[config.mk]
export PLATFORM = asap7
export DESIGN_NAME = sccb_scheduler
export DESIGN_NICKNAME = d
export VERILOG_FILES = /design/src/rtl/cam_pkg.sv /design/src/rtl/sccb_scheduler.sv
export SDC_FILE = /design/constraint.sdc
export NUM_CORES = 1
export LEC_CHECK = 0
export ABC_AREA = 1
export BUFFER_PORTS_ARGS = -buffer_cell BUFx4_ASAP7_75t_R
export CORE_MARGIN = 1.2
export CORE_UTILIZATION = 37
export CORNER = TC
export CTS_CLUSTER_DIAMETER = 25
export DETAILED_ROUTE_END_ITERATION = 6
export PLACE_DENSITY = 0.65
export SKIP_CTS_REPAIR_TIMING = 1
export SLEW_MARGIN = 40
export SYNTH_ARGS = -nofsm -noshare
export SYNTH_HDL_FRONTEND = slang
export SYNTH_SLANG_ARGS = --single-unit
[constraint.sdc]
# times in ps, capacitances in fF
create_clock -name clk -period 380 [get_ports clk]
set_input_delay 57 -clock clk [delete_from_list [all_inputs] [get_ports clk]]
set_output_delay 57 -clock clk [all_outputs]
set_load 0.5 [all_outputs]
[src/rtl/cam_pkg.sv]
// Shared types, register constants and sizing helpers for the OV2640 bring-up
// and SCCB write scheduler.
package cam_pkg;

    typedef enum logic [2:0] {
        ST_PWDN     = 3'd0,
        ST_RSTHOLD  = 3'd1,
        ST_WAKE     = 3'd2,
        ST_FETCH    = 3'd3,
        ST_SEND     = 3'd4,
        ST_SRSTWAIT = 3'd5,
        ST_IDLE     = 3'd6,
        ST_HSEND    = 3'd7
    } cam_state_e;

    localparam logic [7:0] OV2640_WR_ID = 8'h60;
    localparam logic [7:0] COM7_ADDR    = 8'h12;
    localparam int         COM7_SRST    = 7;

    function automatic int cam_clog2(input int value);
        int w;
        w = 0;
        while ((32'sd1 <<< w) < value) begin
            w = w + 32'sd1;
        end
        return (w < 32'sd1) ? 32'sd1 : w;
    endfunction

    function automatic int cam_max(input int a, input int b);
        return (a > b) ? a : b;
    endfunction

    // A COM7 write with the reset bit set restarts the sensor's register file.
    function automatic logic is_com7_srst(input logic [15:0] entry);
        return (entry[15:8] == COM7_ADDR) && entry[COM7_SRST];
    endfunction

endpackage

[src/rtl/sccb_scheduler.sv]
// OV2640 power/reset sequencing, boot-table streaming and runtime register-write
// arbitration in front of the single SCCB sender.
module sccb_scheduler
    import cam_pkg::*;
#(
    parameter int PWDN_CYCLES    = 25000,
    parameter int RST_CYCLES     = 25000,
    parameter int WAKE_CYCLES    = 75000,
    parameter int SRST_CYCLES    = 25000,
    parameter int TBL_LEN        = 192,
    parameter int TIMEOUT_CYCLES = 250000
) (
    input  logic        clk,
    input  logic        rst,
    output logic [7:0]  tbl_addr,
    input  logic [15:0] tbl_data,
    input  logic        host_req,
    input  logic [7:0]  host_addr,
    input  logic [7:0]  host_data,
    output logic        host_ack,
    output logic        sccb_req,
    output logic [15:0] sccb_data,
    input  logic        sccb_done,
    output logic        cam_pwdn,
    output logic        cam_reset,
    output logic        init_done,
    output logic        busy,
    output logic        err
);

    localparam int CNT_MAX = cam_max(cam_max(cam_max(PWDN_CYCLES, RST_CYCLES),
                                             cam_max(WAKE_CYCLES, SRST_CYCLES)),
                                     TIMEOUT_CYCLES);
    localparam int CNT_W   = cam_clog2(CNT_MAX);

    localparam logic [CNT_W-1:0] CNT_PWDN    = CNT_W'(PWDN_CYCLES - 32'sd1);
    localparam logic [CNT_W-1:0] CNT_RST     = CNT_W'(RST_CYCLES - 32'sd1);
    localparam logic [CNT_W-1:0] CNT_WAKE    = CNT_W'(WAKE_CYCLES - 32'sd1);
    localparam logic [CNT_W-1:0] CNT_SRST    = CNT_W'(SRST_CYCLES - 32'sd1);
    localparam logic [CNT_W-1:0] CNT_TIMEOUT = CNT_W'(TIMEOUT_CYCLES - 32'sd1);
    // One cycle for the ROM address, one for the registered ROM data.
    localparam logic [CNT_W-1:0] CNT_FETCH   = CNT_W'(32'd1);
    localparam logic [CNT_W-1:0] CNT_ONE     = CNT_W'(32'd1);
    localparam logic [CNT_W-1:0] CNT_ZERO    = {CNT_W{1'b0}};
    localparam logic [7:0]       TBL_END     = 8'(TBL_LEN);

    cam_state_e        state_q;
    logic [CNT_W-1:0]  cnt_q;
    logic [7:0]        tbl_addr_q;
    logic [7:0]        tbl_addr_d;
    logic [15:0]       sccb_data_q;
    logic              sccb_req_q;
    logic              host_ack_q;
    logic              cam_pwdn_q;
    logic              cam_reset_q;
    logic              init_done_q;
    logic              busy_q;
    logic              err_q;
    logic              cnt_zero_s;
    logic              xfer_end_s;
    logic              timeout_s;

    // Next boot-table index and completion/timeout of the write in flight.
    always_comb begin
        tbl_addr_d = tbl_addr_q + 8'd1;
        cnt_zero_s = (cnt_q == CNT_ZERO);
        xfer_end_s = sccb_req_q && (sccb_done || cnt_zero_s);
        timeout_s  = sccb_req_q && !sccb_done && cnt_zero_s;
    end

    // Sequencer FSM with the shared down-counter and all registered outputs.
    always_ff @(posedge clk or posedge rst) begin
        if (rst) begin
            state_q     <= ST_PWDN;
            cnt_q       <= CNT_PWDN;
            tbl_addr_q  <= 8'd0;
            sccb_data_q <= 16'd0;
            sccb_req_q  <= 1'b0;
            host_ack_q  <= 1'b0;
            cam_pwdn_q  <= 1'b1;
            cam_reset_q <= 1'b0;
            init_done_q <= 1'b0;
            busy_q      <= 1'b1;
            err_q       <= 1'b0;
        end else begin
            host_ack_q <= 1'b0;
            case (state_q)
                ST_PWDN: begin
                    if (cnt_zero_s) begin
                        state_q    <= ST_RSTHOLD;
                        cnt_q      <= CNT_RST;
                        cam_pwdn_q <= 1'b0;
                    end else begin
                        cnt_q <= cnt_q - CNT_ONE;
                    end
                end
                ST_RSTHOLD: begin
                    if (cnt_zero_s) begin
                        state_q     <= ST_WAKE;
                        cnt_q       <= CNT_WAKE;
                        cam_reset_q <= 1'b1;
                    end else begin
                        cnt_q <= cnt_q - CNT_ONE;
                    end
                end
                ST_WAKE: begin
                    if (cnt_zero_s) begin
                        state_q <= ST_FETCH;
                        cnt_q   <= CNT_FETCH;
                    end else begin
                        cnt_q <= cnt_q - CNT_ONE;
                    end
                end
                ST_FETCH: begin
                    if (cnt_zero_s) begin
                        state_q     <= ST_SEND;
                        cnt_q       <= CNT_TIMEOUT;
                        sccb_data_q <= tbl_data;
                        sccb_req_q  <= 1'b1;
                    end else begin
                        cnt_q <= cnt_q - CNT_ONE;
                    end
                end
                ST_SEND: begin
                    if (xfer_end_s) begin
                        sccb_req_q <= 1'b0;
                        tbl_addr_q <= tbl_addr_d;
                        if (timeout_s) begin
                            err_q <= 1'b1;
                        end
                        if (is_com7_srst(sccb_data_q)) begin
                            state_q <= ST_SRSTWAIT;
                            cnt_q   <= CNT_SRST;
                        end else if (tbl_addr_d == TBL_END) begin
                            state_q     <= ST_IDLE;
                            init_done_q <= 1'b1;
                            busy_q      <= 1'b0;
                        end else begin
                            state_q <= ST_FETCH;
                            cnt_q   <= CNT_FETCH;
                        end
                    end else begin
                        cnt_q <= cnt_q - CNT_ONE;
                    end
                end
                ST_SRSTWAIT: begin
                    if (!cnt_zero_s) begin
                        cnt_q <= cnt_q - CNT_ONE;
                    end else if (tbl_addr_q == TBL_END) begin
                        state_q     <= ST_IDLE;
                        init_done_q <= 1'b1;
                        busy_q      <= 1'b0;
                    end else begin
                        state_q <= ST_FETCH;
                        cnt_q   <= CNT_FETCH;
                    end
                end
                ST_IDLE: begin
                    // The request still visible during the ack pulse is the one just served.
                    if (host_req && !host_ack_q) begin
                        state_q     <= ST_HSEND;
                        cnt_q       <= CNT_TIMEOUT;
                        sccb_data_q <= {host_addr, host_data};
                        sccb_req_q  <= 1'b1;
                        busy_q      <= 1'b1;
                    end
                end
                ST_HSEND: begin
                    if (xfer_end_s) begin
                        state_q    <= ST_IDLE;
                        sccb_req_q <= 1'b0;
                        host_ack_q <= 1'b1;
                        busy_q     <= 1'b0;
                        if (timeout_s) begin
                            err_q <= 1'b1;
                        end
                    end else begin
                        cnt_q <= cnt_q - CNT_ONE;
                    end
                end
                default: begin
                    state_q    <= ST_PWDN;
                    cnt_q      <= CNT_PWDN;
                    sccb_req_q <= 1'b0;
                    busy_q     <= 1'b1;
                end
            endcase
        end
    end

    assign tbl_addr  = tbl_addr_q;
    assign host_ack  = host_ack_q;
    assign sccb_req  = sccb_req_q;
    assign sccb_data = sccb_data_q;
    assign cam_pwdn  = cam_pwdn_q;
    assign cam_reset = cam_reset_q;
    assign init_done = init_done_q;
    assign busy      = busy_q;
    assign err       = err_q;

endmodule

==> metrics.txt, run 1 <==
# TYPE chip_impl_metric gauge
chip_impl_metric{name="finalCritPeriodShare",unit="%"} 95.9
chip_impl_info{name="path_cells",value="NAND2x2, NOR2x2, NAND2x2, NOR2x2, AOI21x1, NOR2x2, NAND3x1, NAND2x2, BUFx3, OAI21x1"} 1
chip_impl_info{name="clk_root_buffer_cell",value="BUFx4"} 1
chip_impl_metric{name="stdcell_count",unit=""} 649
chip_impl_metric{name="finClkSkew",unit="ps"} 5.01
chip_impl_metric{name="route.detailed.wl_per_inst",unit="µm"} 1.75
chip_impl_metric{name="cts.clk_slew.worst_paths",unit="ps"} 29
chip_impl_metric{name="finalPower",unit="mW"} 0.237
chip_impl_info{name="startpoint_type",value="flop"} 1
chip_impl_metric{name="vias_per_cell",unit=""} 6.19
chip_impl_info{name="crit_family",value="simple AND/OR/NAND/NOR gates"} 1
chip_impl_metric{name="area_growth_from_synthesis_to_layout",unit="%"} 25.7
chip_impl_metric{name="rr_worst_depth",unit=""} 10
chip_impl_metric{name="total_clock_buffers_created_by_cts",unit=""} 5
chip_impl_metric{name="power_per_cell_area",unit="nW/µm²"} 3500
chip_impl_metric{name="clock-sinks",unit=""} 52
chip_impl_metric{name="pin_count",unit=""} 67
chip_impl_metric{name="num_antenna_cells",unit=""} 0
chip_impl_metric{name="synth_seq_cells",unit=""} 52
chip_impl_metric{name="dr_wl_m3",unit="µm"} 584
chip_impl_metric{name="drc",unit=""} 0
chip_impl_metric{name="worstPathArrival",unit="ps"} 407
chip_impl_metric{name="detailedRoute.firstPassIterationCount",unit=""} 4
chip_impl_metric{name="first_pass_grt_wire_length",unit="mm"} 1.81
chip_impl_metric{name="m2_routed_wirelength_after_detailed_routing",unit="µm"} 425
chip_impl_info{name="r2r_path_start",value="cnt_q[0]"} 1
chip_impl_metric{name="dp_hpwl",unit="µm"} 886
chip_impl_metric{name="grt_max_degree",unit=""} 33
chip_impl_metric{name="row_count",unit=""} 44
chip_impl_metric{name="htreeDepth",unit=""} 2
chip_impl_metric{name="crit_fanout",unit=""} 13
chip_impl_metric{name="first_global_vias",unit=""} 3866
chip_impl_metric{name="grt.total_usage",unit="%"} 6.60
chip_impl_info{name="outcome",value="finished clean"} 1
chip_impl_metric{name="power.static_leakage",unit="nW"} 66.8
chip_impl_info{name="timing.rr.end",value="cnt_q[15]"} 1
chip_impl_metric{name="cp_slowest_stage_delay",unit="ps"} 79
chip_impl_metric{name="ir_drop",unit="V"} 0.00151
chip_impl_info{name="route.top_layer_used",value="M5"} 1
chip_impl_metric{name="finalSetupViolations",unit=""} 0
chip_impl_metric{name="die_area",unit="µm²"} 209
chip_impl_metric{name="detailed_routed_wire_length_on_m4",unit="µm"} 71
chip_impl_metric{name="cts.path.max_buffers",unit=""} 2
chip_impl_metric{name="timing_worst_slew_pin_value",unit="ps"} 139
chip_impl_metric{name="seq_area_frac_synth",unit="%"} 36.6
chip_impl_metric{name="synth_area",unit="µm²"} 53.8
chip_impl_metric{name="avgSynthCellArea",unit="µm²"} 0.127
chip_impl_metric{name="detail-route-antenna-nets",unit=""} 0
chip_impl_metric{name="max-cap-violations",unit=""} 0
chip_impl_metric{name="vias",unit=""} 4017
chip_impl_info{name="end_kind",value="flop"} 1
chip_impl_metric{name="drv_slew",unit=""} 0
chip_impl_info{name="critical_path_cell_with_the_highest_stage_delay",value="DFFASRHQNx1"} 1
chip_impl_metric{name="finalWeightedCongestion",unit=""} 0.565
chip_impl_metric{name="start_util",unit="%"} 37.8
chip_impl_info{name="min_path_type",value="in2async"} 1
chip_impl_metric{name="worst-endpoint-required",unit="ps"} 422
chip_impl_metric{name="buf_inv_stages_crit_path",unit=""} 1
chip_impl_metric{name="timing.fmax",unit="GHz"} 2.74
chip_impl_metric{name="globalRouteOverflowTotal",unit=""} 0
chip_impl_metric{name="worst_slew_margin_rel",unit="%"} 56.7
chip_impl_metric{name="final-hold-violation-count",unit=""} 0
chip_impl_metric{name="clock_latency",unit="ps"} 61
chip_impl_metric{name="fp.coreArea",unit="µm²"} 142
chip_impl_metric{name="synth.distinct_cells",unit=""} 25
chip_impl_metric{name="hold_slack",unit="ps"} 30.3
chip_impl_metric{name="detail_route.wirelength",unit="mm"} 1.14
chip_impl_metric{name="layout-drive-gt1-share",unit="%"} 25.7
chip_impl_metric{name="final_core_utilization",unit="%"} 47.5
chip_impl_metric{name="final.min_clock_period",unit="ps"} 365
chip_impl_metric{name="ys_warn_count",unit=""} 1
chip_impl_info{name="critical_path_class",value="reg2reg"} 1
chip_impl_metric{name="postSynthCellCount",unit=""} 423
chip_impl_metric{name="detail_route.iter0.violations",unit=""} 65
chip_impl_metric{name="port_buffers",unit=""} 66
chip_impl_info{name="rsz0062_at_grt",value="false"} 1
chip_impl_metric{name="nets",unit=""} 596
chip_impl_metric{name="die_height",unit="µm"} 14.5
chip_impl_info{name="tritoncts",value="built"} 1
chip_impl_metric{name="rrSetupSlack",unit="ps"} 15
chip_impl_metric{name="fin_tns_setup",unit="ps"} 0
chip_impl_metric{name="post-place-cells",unit=""} 628
chip_impl_metric{name="die_w",unit="µm"} 14.5
## state kept, by name (all words and copies together) (netlist names)
name	cells
cam_reset	1
sccb_req	1
cnt_q	18
err	1
tbl_addr	8
cam_pwdn	1
host_ack	1
state_q	3
busy	1
sccb_data	16
init_done	1
## Yosys cell counts, drive strengths merged
| library cell | instances | area [µm²] |
|---|---|---|
| INV | 71 | 3.11 |
| DFFASRHQN | 52 | 19.7 |
| NOR2 | 52 | 4.72 |
| AO21 | 48 | 4.20 |
| AOI21 | 36 | 4.20 |
| NAND2 | 36 | 3.62 |
| AND3 | 34 | 2.97 |
| OAI21 | 27 | 3.15 |
| BUF | 15 | 1.36 |
| XOR2 | 13 | 2.08 |
| AND2 | 10 | 0.875 |
| NAND3 | 7 | 1.12 |
| AND4 | 6 | 0.612 |
| OA21 | 4 | 0.408 |
| NOR3 | 3 | 0.481 |
| OAI22 | 2 | 0.292 |
| OR4 | 2 | 0.204 |
| XNOR2 | 2 | 0.321 |
| AOI211 | 1 | 0.175 |
| OA22 | 1 | 0.146 |
| TIEHI | 1 | 0.0437 |
## final cells by class
type | instances | area (µm²)
Fill cell | 768 | 74.8
Multi-Input combinational cell | 284 | 29.6
Sequential cell | 52 | 19.7
Timing Repair Buffer | 94 | 9.36
Inverter | 71 | 3.12
Tap cell | 88 | 2.57
Tie cell | 52 | 2.27
Clock buffer | 7 | 0.889
Clock inverter | 1 | 0.117
## cell families after synthesis
logic type	synth area share, %
AOI/OAI and AO/OA	23.4
xor gates and xnor gates	4.47
buffers and inverters	8.29
DFF	36.6
other	0.0813
and+or+nand+nor	27.2
## worst max-delay path by stage
stage / to / slack (ps) / depth (start not counted) / start
6_report: cnt_q[15] / 15 / 10 / cnt_q[0]
2_1_floorplan: cnt_q[15] / 28 / 10 / cnt_q[0]
3_5_place_dp: cnt_q[6] / -3 / 10 / cnt_q[1]
3_3_place_gp: cnt_q[6] / 4 / 10 / cnt_q[1]
5_1_grt: sccb_data[2] / 0.6 / 9 / cnt_q[0]
4_1_cts: cnt_q[4] / -5 / 10 / cnt_q[0]
## layer usage
metal	vias to the layer above	GRT usage, %
M3	156	14.1
M5	0	2.16
M7	-	0
M4	57	1.84
M2	2218	13.9
M6	0	0
M1	1586	-
## power breakdown
group / internal [mW] / total [mW] / switching, mW
Clock: 0.0457 / 0.100 / 0.0546
Sequential: 0.117 / 0.117 / 0
Combinational: 0.0104 / 0.0201 / 0.00966
Total: 0.173 / 0.237 / 0.0642
## metrics by stage
step | instance area (µm²) | worst slack (ps)
final | 67.6 | 15.4
after global routing | 67.6 | 0.602
after CTS | 66.4 | -4.94
after floorplan | 56.0 | 28.1
after detailed placement | 65.4 | -3.35
after global placement | 65.4 | 3.95
## cells in the final DEF (no fill, tap or decap)
master and n:
XOR2x2 13, XNOR2x2 2, INVx6 1, DFFASRHQNx1 52
BUFx3 24, NOR2x1 49, INVx2 1, AND4x1 6
NOR2x2 3, OA21x2 4, OA22x2 1, NOR3x1 3
BUFx4 71, AOI211x1 1, OAI22x1 2, BUFx8 1
OR4x1 2, NAND3x1 7, INVx1 70, TIEHIx1 52
NAND2x2 8, OAI21x1 27, BUFx6f 2, BUFx10 1
AOI21x1 36, NAND2x1 28, AO21x1 48, AND2x2 10
AND3x1 34, BUFx4f 2
(Power assumes the default switching activity.)
==> run 2, diff against run 1 <==
--- a/config.mk
+++ b/config.mk
@@ -10,6 +10,7 @@
 export CORE_MARGIN = 1.2
 export CORE_UTILIZATION = 37
 export CORNER = TC
+export CTS_BUF_LIST = BUFx4_ASAP7_75t_R
 export CTS_CLUSTER_DIAMETER = 25
 export DETAILED_ROUTE_END_ITERATION = 6
 export PLACE_DENSITY = 0.65
==> metrics.txt, run 2 (synthesis gave the netlist of run 1 again) <==
# TYPE chip_impl_metric gauge
chip_impl_metric{name="first_global_vias",unit=""} 3860
chip_impl_metric{name="dp_worst_setup_slack",unit="ps"} -3.35
chip_impl_metric{name="timing.fmax",unit="GHz"} 2.74
chip_impl_metric{name="die_w",unit="µm"} 14.5
chip_impl_metric{name="ir_drop",unit="V"} 0.00150
chip_impl_info{name="min_path_type",value="in2async"} 1
chip_impl_info{name="critical_path_class",value="reg2reg"} 1
chip_impl_metric{name="pin_count",unit=""} 67
chip_impl_metric{name="die_height",unit="µm"} 14.5
chip_impl_metric{name="crit_fanout",unit=""} 13
chip_impl_metric{name="drv_slew",unit=""} 0
chip_impl_metric{name="detail_route.wirelength",unit="mm"} 1.13
chip_impl_metric{name="port_buffers",unit=""} 66
chip_impl_metric{name="m2_routed_wirelength_after_detailed_routing",unit="µm"} 422
chip_impl_metric{name="die_area",unit="µm²"} 209
chip_impl_info{name="outcome",value="finished clean"} 1
chip_impl_info{name="layout_commonest_cell",value="BUFx4"} 1
chip_impl_metric{name="switching_share",unit="%"} 29.6
chip_impl_metric{name="detail-route-antenna-nets",unit=""} 0
chip_impl_metric{name="detail_route.iter0.violations",unit=""} 56
chip_impl_metric{name="route.detailed.wl_per_inst",unit="µm"} 1.74
chip_impl_metric{name="row_count",unit=""} 44
chip_impl_metric{name="finClkSkew",unit="ps"} 4.94
chip_impl_info{name="largest-register",value="cnt_q"} 1
chip_impl_metric{name="largest_register_ff_count",unit=""} 18
chip_impl_metric{name="final-hold-violation-count",unit=""} 0
chip_impl_metric{name="grt.total_usage",unit="%"} 6.58
chip_impl_metric{name="clock-sinks",unit=""} 52
chip_impl_metric{name="dp_hpwl",unit="µm"} 886
chip_impl_metric{name="final_core_utilization",unit="%"} 47.3
chip_impl_metric{name="finalSetupViolations",unit=""} 0
chip_impl_metric{name="pwr-share-comb",unit="%"} 9.2
chip_impl_metric{name="clock_latency",unit="ps"} 60
chip_impl_metric{name="nets",unit=""} 596
chip_impl_metric{name="start_util",unit="%"} 37.8
chip_impl_metric{name="area_growth_from_synthesis_to_layout",unit="%"} 25.2
chip_impl_metric{name="total_clock_buffers_created_by_cts",unit=""} 5
chip_impl_metric{name="cts.clk_slew.worst_paths",unit="ps"} 30
chip_impl_metric{name="htreeDepth",unit=""} 2
chip_impl_info{name="end_kind",value="flop"} 1
chip_impl_metric{name="cell_int_power",unit="mW"} 0.154
chip_impl_metric{name="max-cap-violations",unit=""} 0
chip_impl_metric{name="vias_per_cell",unit=""} 6.22
chip_impl_info{name="most-common-layout-cells",value="BUFx4, INVx1, DFFASRHQNx1, TIEHIx1, NOR2x1"} 1
chip_impl_metric{name="power.static_leakage",unit="nW"} 66.3
chip_impl_metric{name="vias",unit=""} 4037
chip_impl_info{name="tritoncts",value="built"} 1
chip_impl_metric{name="worstPathArrival",unit="ps"} 407
chip_impl_metric{name="finalWeightedCongestion",unit=""} 0.565
chip_impl_metric{name="worst_slew_margin_rel",unit="%"} 56.7
chip_impl_metric{name="globalRouteOverflowTotal",unit=""} 0
chip_impl_metric{name="num_antenna_cells",unit=""} 0
chip_impl_info{name="rsz0062_at_grt",value="false"} 1
chip_impl_metric{name="detailedRoute.firstPassIterationCount",unit=""} 4
chip_impl_metric{name="share_clk_of_total_power",unit="%"} 37.6
chip_impl_metric{name="power.switching",unit="mW"} 0.0648
chip_impl_metric{name="drc",unit=""} 0
chip_impl_metric{name="dr_wl_m3",unit="µm"} 584
chip_impl_metric{name="cts.path.max_buffers",unit=""} 2
chip_impl_metric{name="worst-endpoint-required",unit="ps"} 423
chip_impl_info{name="clk_root_buffer_cell",value="BUFx4"} 1
chip_impl_metric{name="fp.coreArea",unit="µm²"} 142
chip_impl_metric{name="layout-drive-gt1-share",unit="%"} 25.7
chip_impl_info{name="startpoint_type",value="flop"} 1
chip_impl_metric{name="power_frac_seq",unit="%"} 53.2
chip_impl_metric{name="power_per_cell_area",unit="nW/µm²"} 3250
chip_impl_metric{name="detailed_routed_wire_length_on_m4",unit="µm"} 70
chip_impl_metric{name="grt_max_degree",unit=""} 33
chip_impl_metric{name="first_pass_grt_wire_length",unit="mm"} 1.81
chip_impl_metric{name="setup_slack",unit="ps"} 15.1
chip_impl_metric{name="final.min_clock_period",unit="ps"} 365
chip_impl_metric{name="finalCritPeriodShare",unit="%"} 96.0
chip_impl_metric{name="timing_worst_slew_pin_value",unit="ps"} 138
-- run 2: path summary, 6_finish.rpt --
path | startpoint | slack, ps | cells after the start | to
max in group asynchronous | rst | 260 | 3 | sccb_data[8]
hold reg to reg | init_done | 66 | 2 | init_done
min in group clk | sccb_done | 34 | 3 | host_ack
setup / recovery | cnt_q[0] | 15 | 10 | cnt_q[15]
setup reg to reg | cnt_q[0] | 15 | 10 | cnt_q[15]
hold / removal | rst | 30 | 2 | cnt_q[4]
-- run 2: cell type report --
| class | instances | area, µm² |
|---|---|---|
| well taps | 88 | 2.57 |
| multi-input cells | 284 | 29.6 |
| clock buffers | 5 | 0.510 |
| tie cells | 52 | 2.27 |
| clock inverters | 3 | 0.233 |
| fillers | 767 | 75.1 |
| repair buffers | 94 | 9.36 |
| inverters | 71 | 3.12 |
| flip-flops and latches | 52 | 19.7 |
-- run 2: metrics by stage --
stage | instance area [µm²] | setup TNS (ps) | power [mW] | hold slack (ps) | instances
after floorplan | 56.0 | 0 | 0.130 | 64.6 | 474
after global placement | 65.4 | 0 | 0.141 | 67.4 | 628
after detailed placement | 65.4 | -9.64 | 0.141 | 67.7 | 628
after CTS | 66.1 | -16.2 | 0.221 | 31.2 | 636
after global routing | 67.4 | 0 | 0.226 | 28.8 | 649
final | 67.4 | 0 | 0.219 | 29.7 | 649
-- run 2: per-layer routing --
metal | vias up | track usage, % | share of wire [%]
M3 | 168 | 14.0 | 52
M7 | - | 0 | 0
M2 | 2227 | 13.9 | 37
M1 | 1586 | - | -
M6 | 0 | 0 | 0
M5 | 0 | 2.16 | 4.8
M4 | 56 | 1.84 | 6.2
-- run 2: critical path, stage by stage (launching register included) --
cell and delay [ps]:
DFFASRHQNx1 80, NAND2x2 29, NOR2x2 24, NAND2x2 27, NOR2x2 23, AOI21x1 26, NOR2x2 27, NAND3x1 31
NAND2x2 31, BUFx3 33, OAI21x1 13
-- run 2: power by group through the flow --
stage / combinational (mW) / sequential, mW / clock [mW]
finish: 0.0201 / 0.117 / 0.0825
CTS: 0.0201 / 0.117 / 0.0840
global route: 0.0214 / 0.116 / 0.0883
detailed placement: 0.0201 / 0.121 / 0
global placement: 0.0200 / 0.121 / 0
floorplan: 0.00874 / 0.121 / 0
==> run 3, diff against run 2 <==
==> constraint.sdc (replaced) <==
# times in ps, capacitances in fF
create_clock -name clk -period 420 [get_ports clk]
set_input_delay 63 -clock clk [delete_from_list [all_inputs] [get_ports clk]]
set_output_delay 63 -clock clk [all_outputs]
set_load 0.5 [all_outputs]
==> metrics.txt, run 3 (synthesis gave the netlist of run 1 again) <==
# TYPE chip_impl_metric gauge
chip_impl_metric{name="drv_slew",unit=""} 0
chip_impl_metric{name="first_pass_grt_wire_length",unit="mm"} 1.81
chip_impl_metric{name="worstPathArrival",unit="ps"} 440
chip_impl_metric{name="final.min_clock_period",unit="ps"} 386
chip_impl_metric{name="area_growth_from_synthesis_to_layout",unit="%"} 23.5
chip_impl_metric{name="die_area",unit="µm²"} 209
chip_impl_metric{name="max-cap-violations",unit=""} 0
chip_impl_info{name="critical_path_class",value="reg2reg"} 1
chip_impl_metric{name="timing_worst_slew_pin_value",unit="ps"} 127
chip_impl_metric{name="htreeDepth",unit=""} 2
chip_impl_metric{name="detail_route.iter0.violations",unit=""} 64
chip_impl_metric{name="globalRouteOverflowTotal",unit=""} 0
chip_impl_metric{name="detail_route.wirelength",unit="mm"} 1.10
chip_impl_metric{name="rrSetupSlack",unit="ps"} 34
chip_impl_metric{name="vias_per_cell",unit=""} 6.17
chip_impl_metric{name="fillers",unit=""} 769
chip_impl_metric{name="finalSetupViolations",unit=""} 0
chip_impl_metric{name="start_util",unit="%"} 37.8
chip_impl_metric{name="ir_drop",unit="V"} 0.00124
chip_impl_metric{name="nets",unit=""} 583
chip_impl_info{name="most-common-layout-cells",value="BUFx4, INVx1, DFFASRHQNx1, TIEHIx1, NOR2x1"} 1
chip_impl_metric{name="clock-sinks",unit=""} 52
chip_impl_info{name="clk_root_buffer_cell",value="BUFx4"} 1
chip_impl_metric{name="first_global_vias",unit=""} 3841
chip_impl_metric{name="drc",unit=""} 0
chip_impl_info{name="startpoint_type",value="flop"} 1
chip_impl_metric{name="detailedRoute.firstPassIterationCount",unit=""} 3
chip_impl_metric{name="cts.path.max_buffers",unit=""} 2
chip_impl_metric{name="timing.fmax",unit="GHz"} 2.59
chip_impl_metric{name="pin_count",unit=""} 67
chip_impl_metric{name="fp.coreArea",unit="µm²"} 142
chip_impl_metric{name="detail-route-antenna-nets",unit=""} 0
chip_impl_metric{name="worst-endpoint-required",unit="ps"} 474
chip_impl_metric{name="vias",unit=""} 3926
chip_impl_metric{name="power_per_cell_area",unit="nW/µm²"} 3050
chip_impl_metric{name="fin_tns_setup",unit="ps"} 0
chip_impl_metric{name="finalWeightedCongestion",unit=""} 0.549
chip_impl_metric{name="grt_max_degree",unit=""} 38
chip_impl_metric{name="dp_hpwl",unit="µm"} 884
chip_impl_metric{name="row_count",unit=""} 44
chip_impl_metric{name="final-hold-violation-count",unit=""} 0
chip_impl_info{name="largest-register",value="cnt_q"} 1
chip_impl_info{name="r2r_path_start",value="cnt_q[0]"} 1
chip_impl_metric{name="finClkSkew",unit="ps"} 5.01
chip_impl_metric{name="finalCritPeriodShare",unit="%"} 91.9
chip_impl_metric{name="grt.total_usage",unit="%"} 6.63
chip_impl_metric{name="die_w",unit="µm"} 14.5
chip_impl_metric{name="route.detailed.wl_per_inst",unit="µm"} 1.74
chip_impl_metric{name="clock_latency",unit="ps"} 61
chip_impl_metric{name="num_antenna_cells",unit=""} 0
chip_impl_metric{name="power.static_leakage",unit="nW"} 63.8
chip_impl_info{name="layout_commonest_cell",value="BUFx4"} 1
chip_impl_metric{name="total_clock_buffers_created_by_cts",unit=""} 5
chip_impl_metric{name="layout-drive-gt1-share",unit="%"} 23.9
chip_impl_metric{name="rr_worst_depth",unit=""} 10
chip_impl_info{name="timing.rr.end",value="cnt_q[6]"} 1
chip_impl_metric{name="worst_slew_margin_rel",unit="%"} 60.4
chip_impl_metric{name="port_buffers",unit=""} 66
chip_impl_metric{name="cts.clk_slew.worst_paths",unit="ps"} 29
chip_impl_metric{name="crit_fanout",unit=""} 16
chip_impl_metric{name="finalPower",unit="mW"} 0.202
chip_impl_info{name="end_kind",value="flop"} 1
chip_impl_metric{name="die_height",unit="µm"} 14.5
chip_impl_info{name="min_path_type",value="in2async"} 1
chip_impl_info{name="tritoncts",value="built"} 1
chip_impl_info{name="rsz0062_at_grt",value="false"} 1
chip_impl_metric{name="largest_register_ff_count",unit=""} 18
chip_impl_info{name="outcome",value="finished clean"} 1
run 3: changes by cell type in the layout (fill, tap and decap cells not counted), sizes merged:
cell,change
BUF,-11
INV,-2
run 3: worst max-delay path, stage by stage, from the launching register on:
cell and delay [ps]:
DFFASRHQNx1 78, NAND2x2 28, NOR2x2 24, NAND2x2 26, NOR2x2 23, AOI21x1 26, NOR2x2 32, NAND3x1 34
NAND2x2 49, NOR2x1 40, AOI21x1 15
run 3: power by group:
part | internal, mW | total, mW | switching [mW] | leakage [nW]
registers | 0.106 | 0.106 | 0 | 9.39
clock network | 0.0307 | 0.0775 | 0.0468 | 0.887
logic | 0.0104 | 0.0193 | 0.00879 | 53.5
total | 0.147 | 0.202 | 0.0555 | 63.8
run 3: stage by stage:
step,utilization [%],worst slack [ps],instance area (µm²),hold slack (ps),cells
finish,46.6,34.1,66.4,9.78,636
global route,46.6,19.4,66.4,6.78,636
CTS,46.3,35.5,66.0,39.1,634
detailed placement,45.8,34.5,65.2,68.4,626
global placement,45.8,41.6,65.2,67.5,626
floorplan,-,68.1,56.0,64.6,474
run 3: worst max path at each step:
stage	to	startpoint	cells past startpoint	slack, ps
2_1_floorplan	cnt_q[15]	cnt_q[0]	10	68
3_3_place_gp	cnt_q[7]	cnt_q[1]	10	42
3_5_place_dp	cnt_q[6]	cnt_q[1]	10	34
4_1_cts	cnt_q[6]	cnt_q[0]	10	35
5_1_grt	cnt_q[2]	cnt_q[0]	10	19
6_report	cnt_q[6]	cnt_q[0]	10	34
run 3: cell type report:
class | instances | area [µm²] | area share [%]
multi-input combinational | 284 | 29.6 | 44.5
sequential | 52 | 19.7 | 29.7
timing repair buffer | 81 | 8.40 | 12.6
inverter | 71 | 3.12 | 4.70
tap | 88 | 2.57 | 3.86
tie | 52 | 2.27 | 3.42
clock buffer | 7 | 0.714 | 1.08
clock inverter | 1 | 0.0583 | 0.0878
run 3: routing by layer:
| layer | vias to the layer above | routed length, µm | track usage [%] |
|---|---|---|---|
| M1 | 1560 | - | - |
| M2 | 2154 | 411 | 14.0 |
| M3 | 159 | 575 | 14.0 |
| M4 | 53 | 69 | 2.14 |
| M5 | 0 | 48 | 1.98 |
| M6 | 0 | 0 | 0 |
| M7 | - | 0 | 0 |
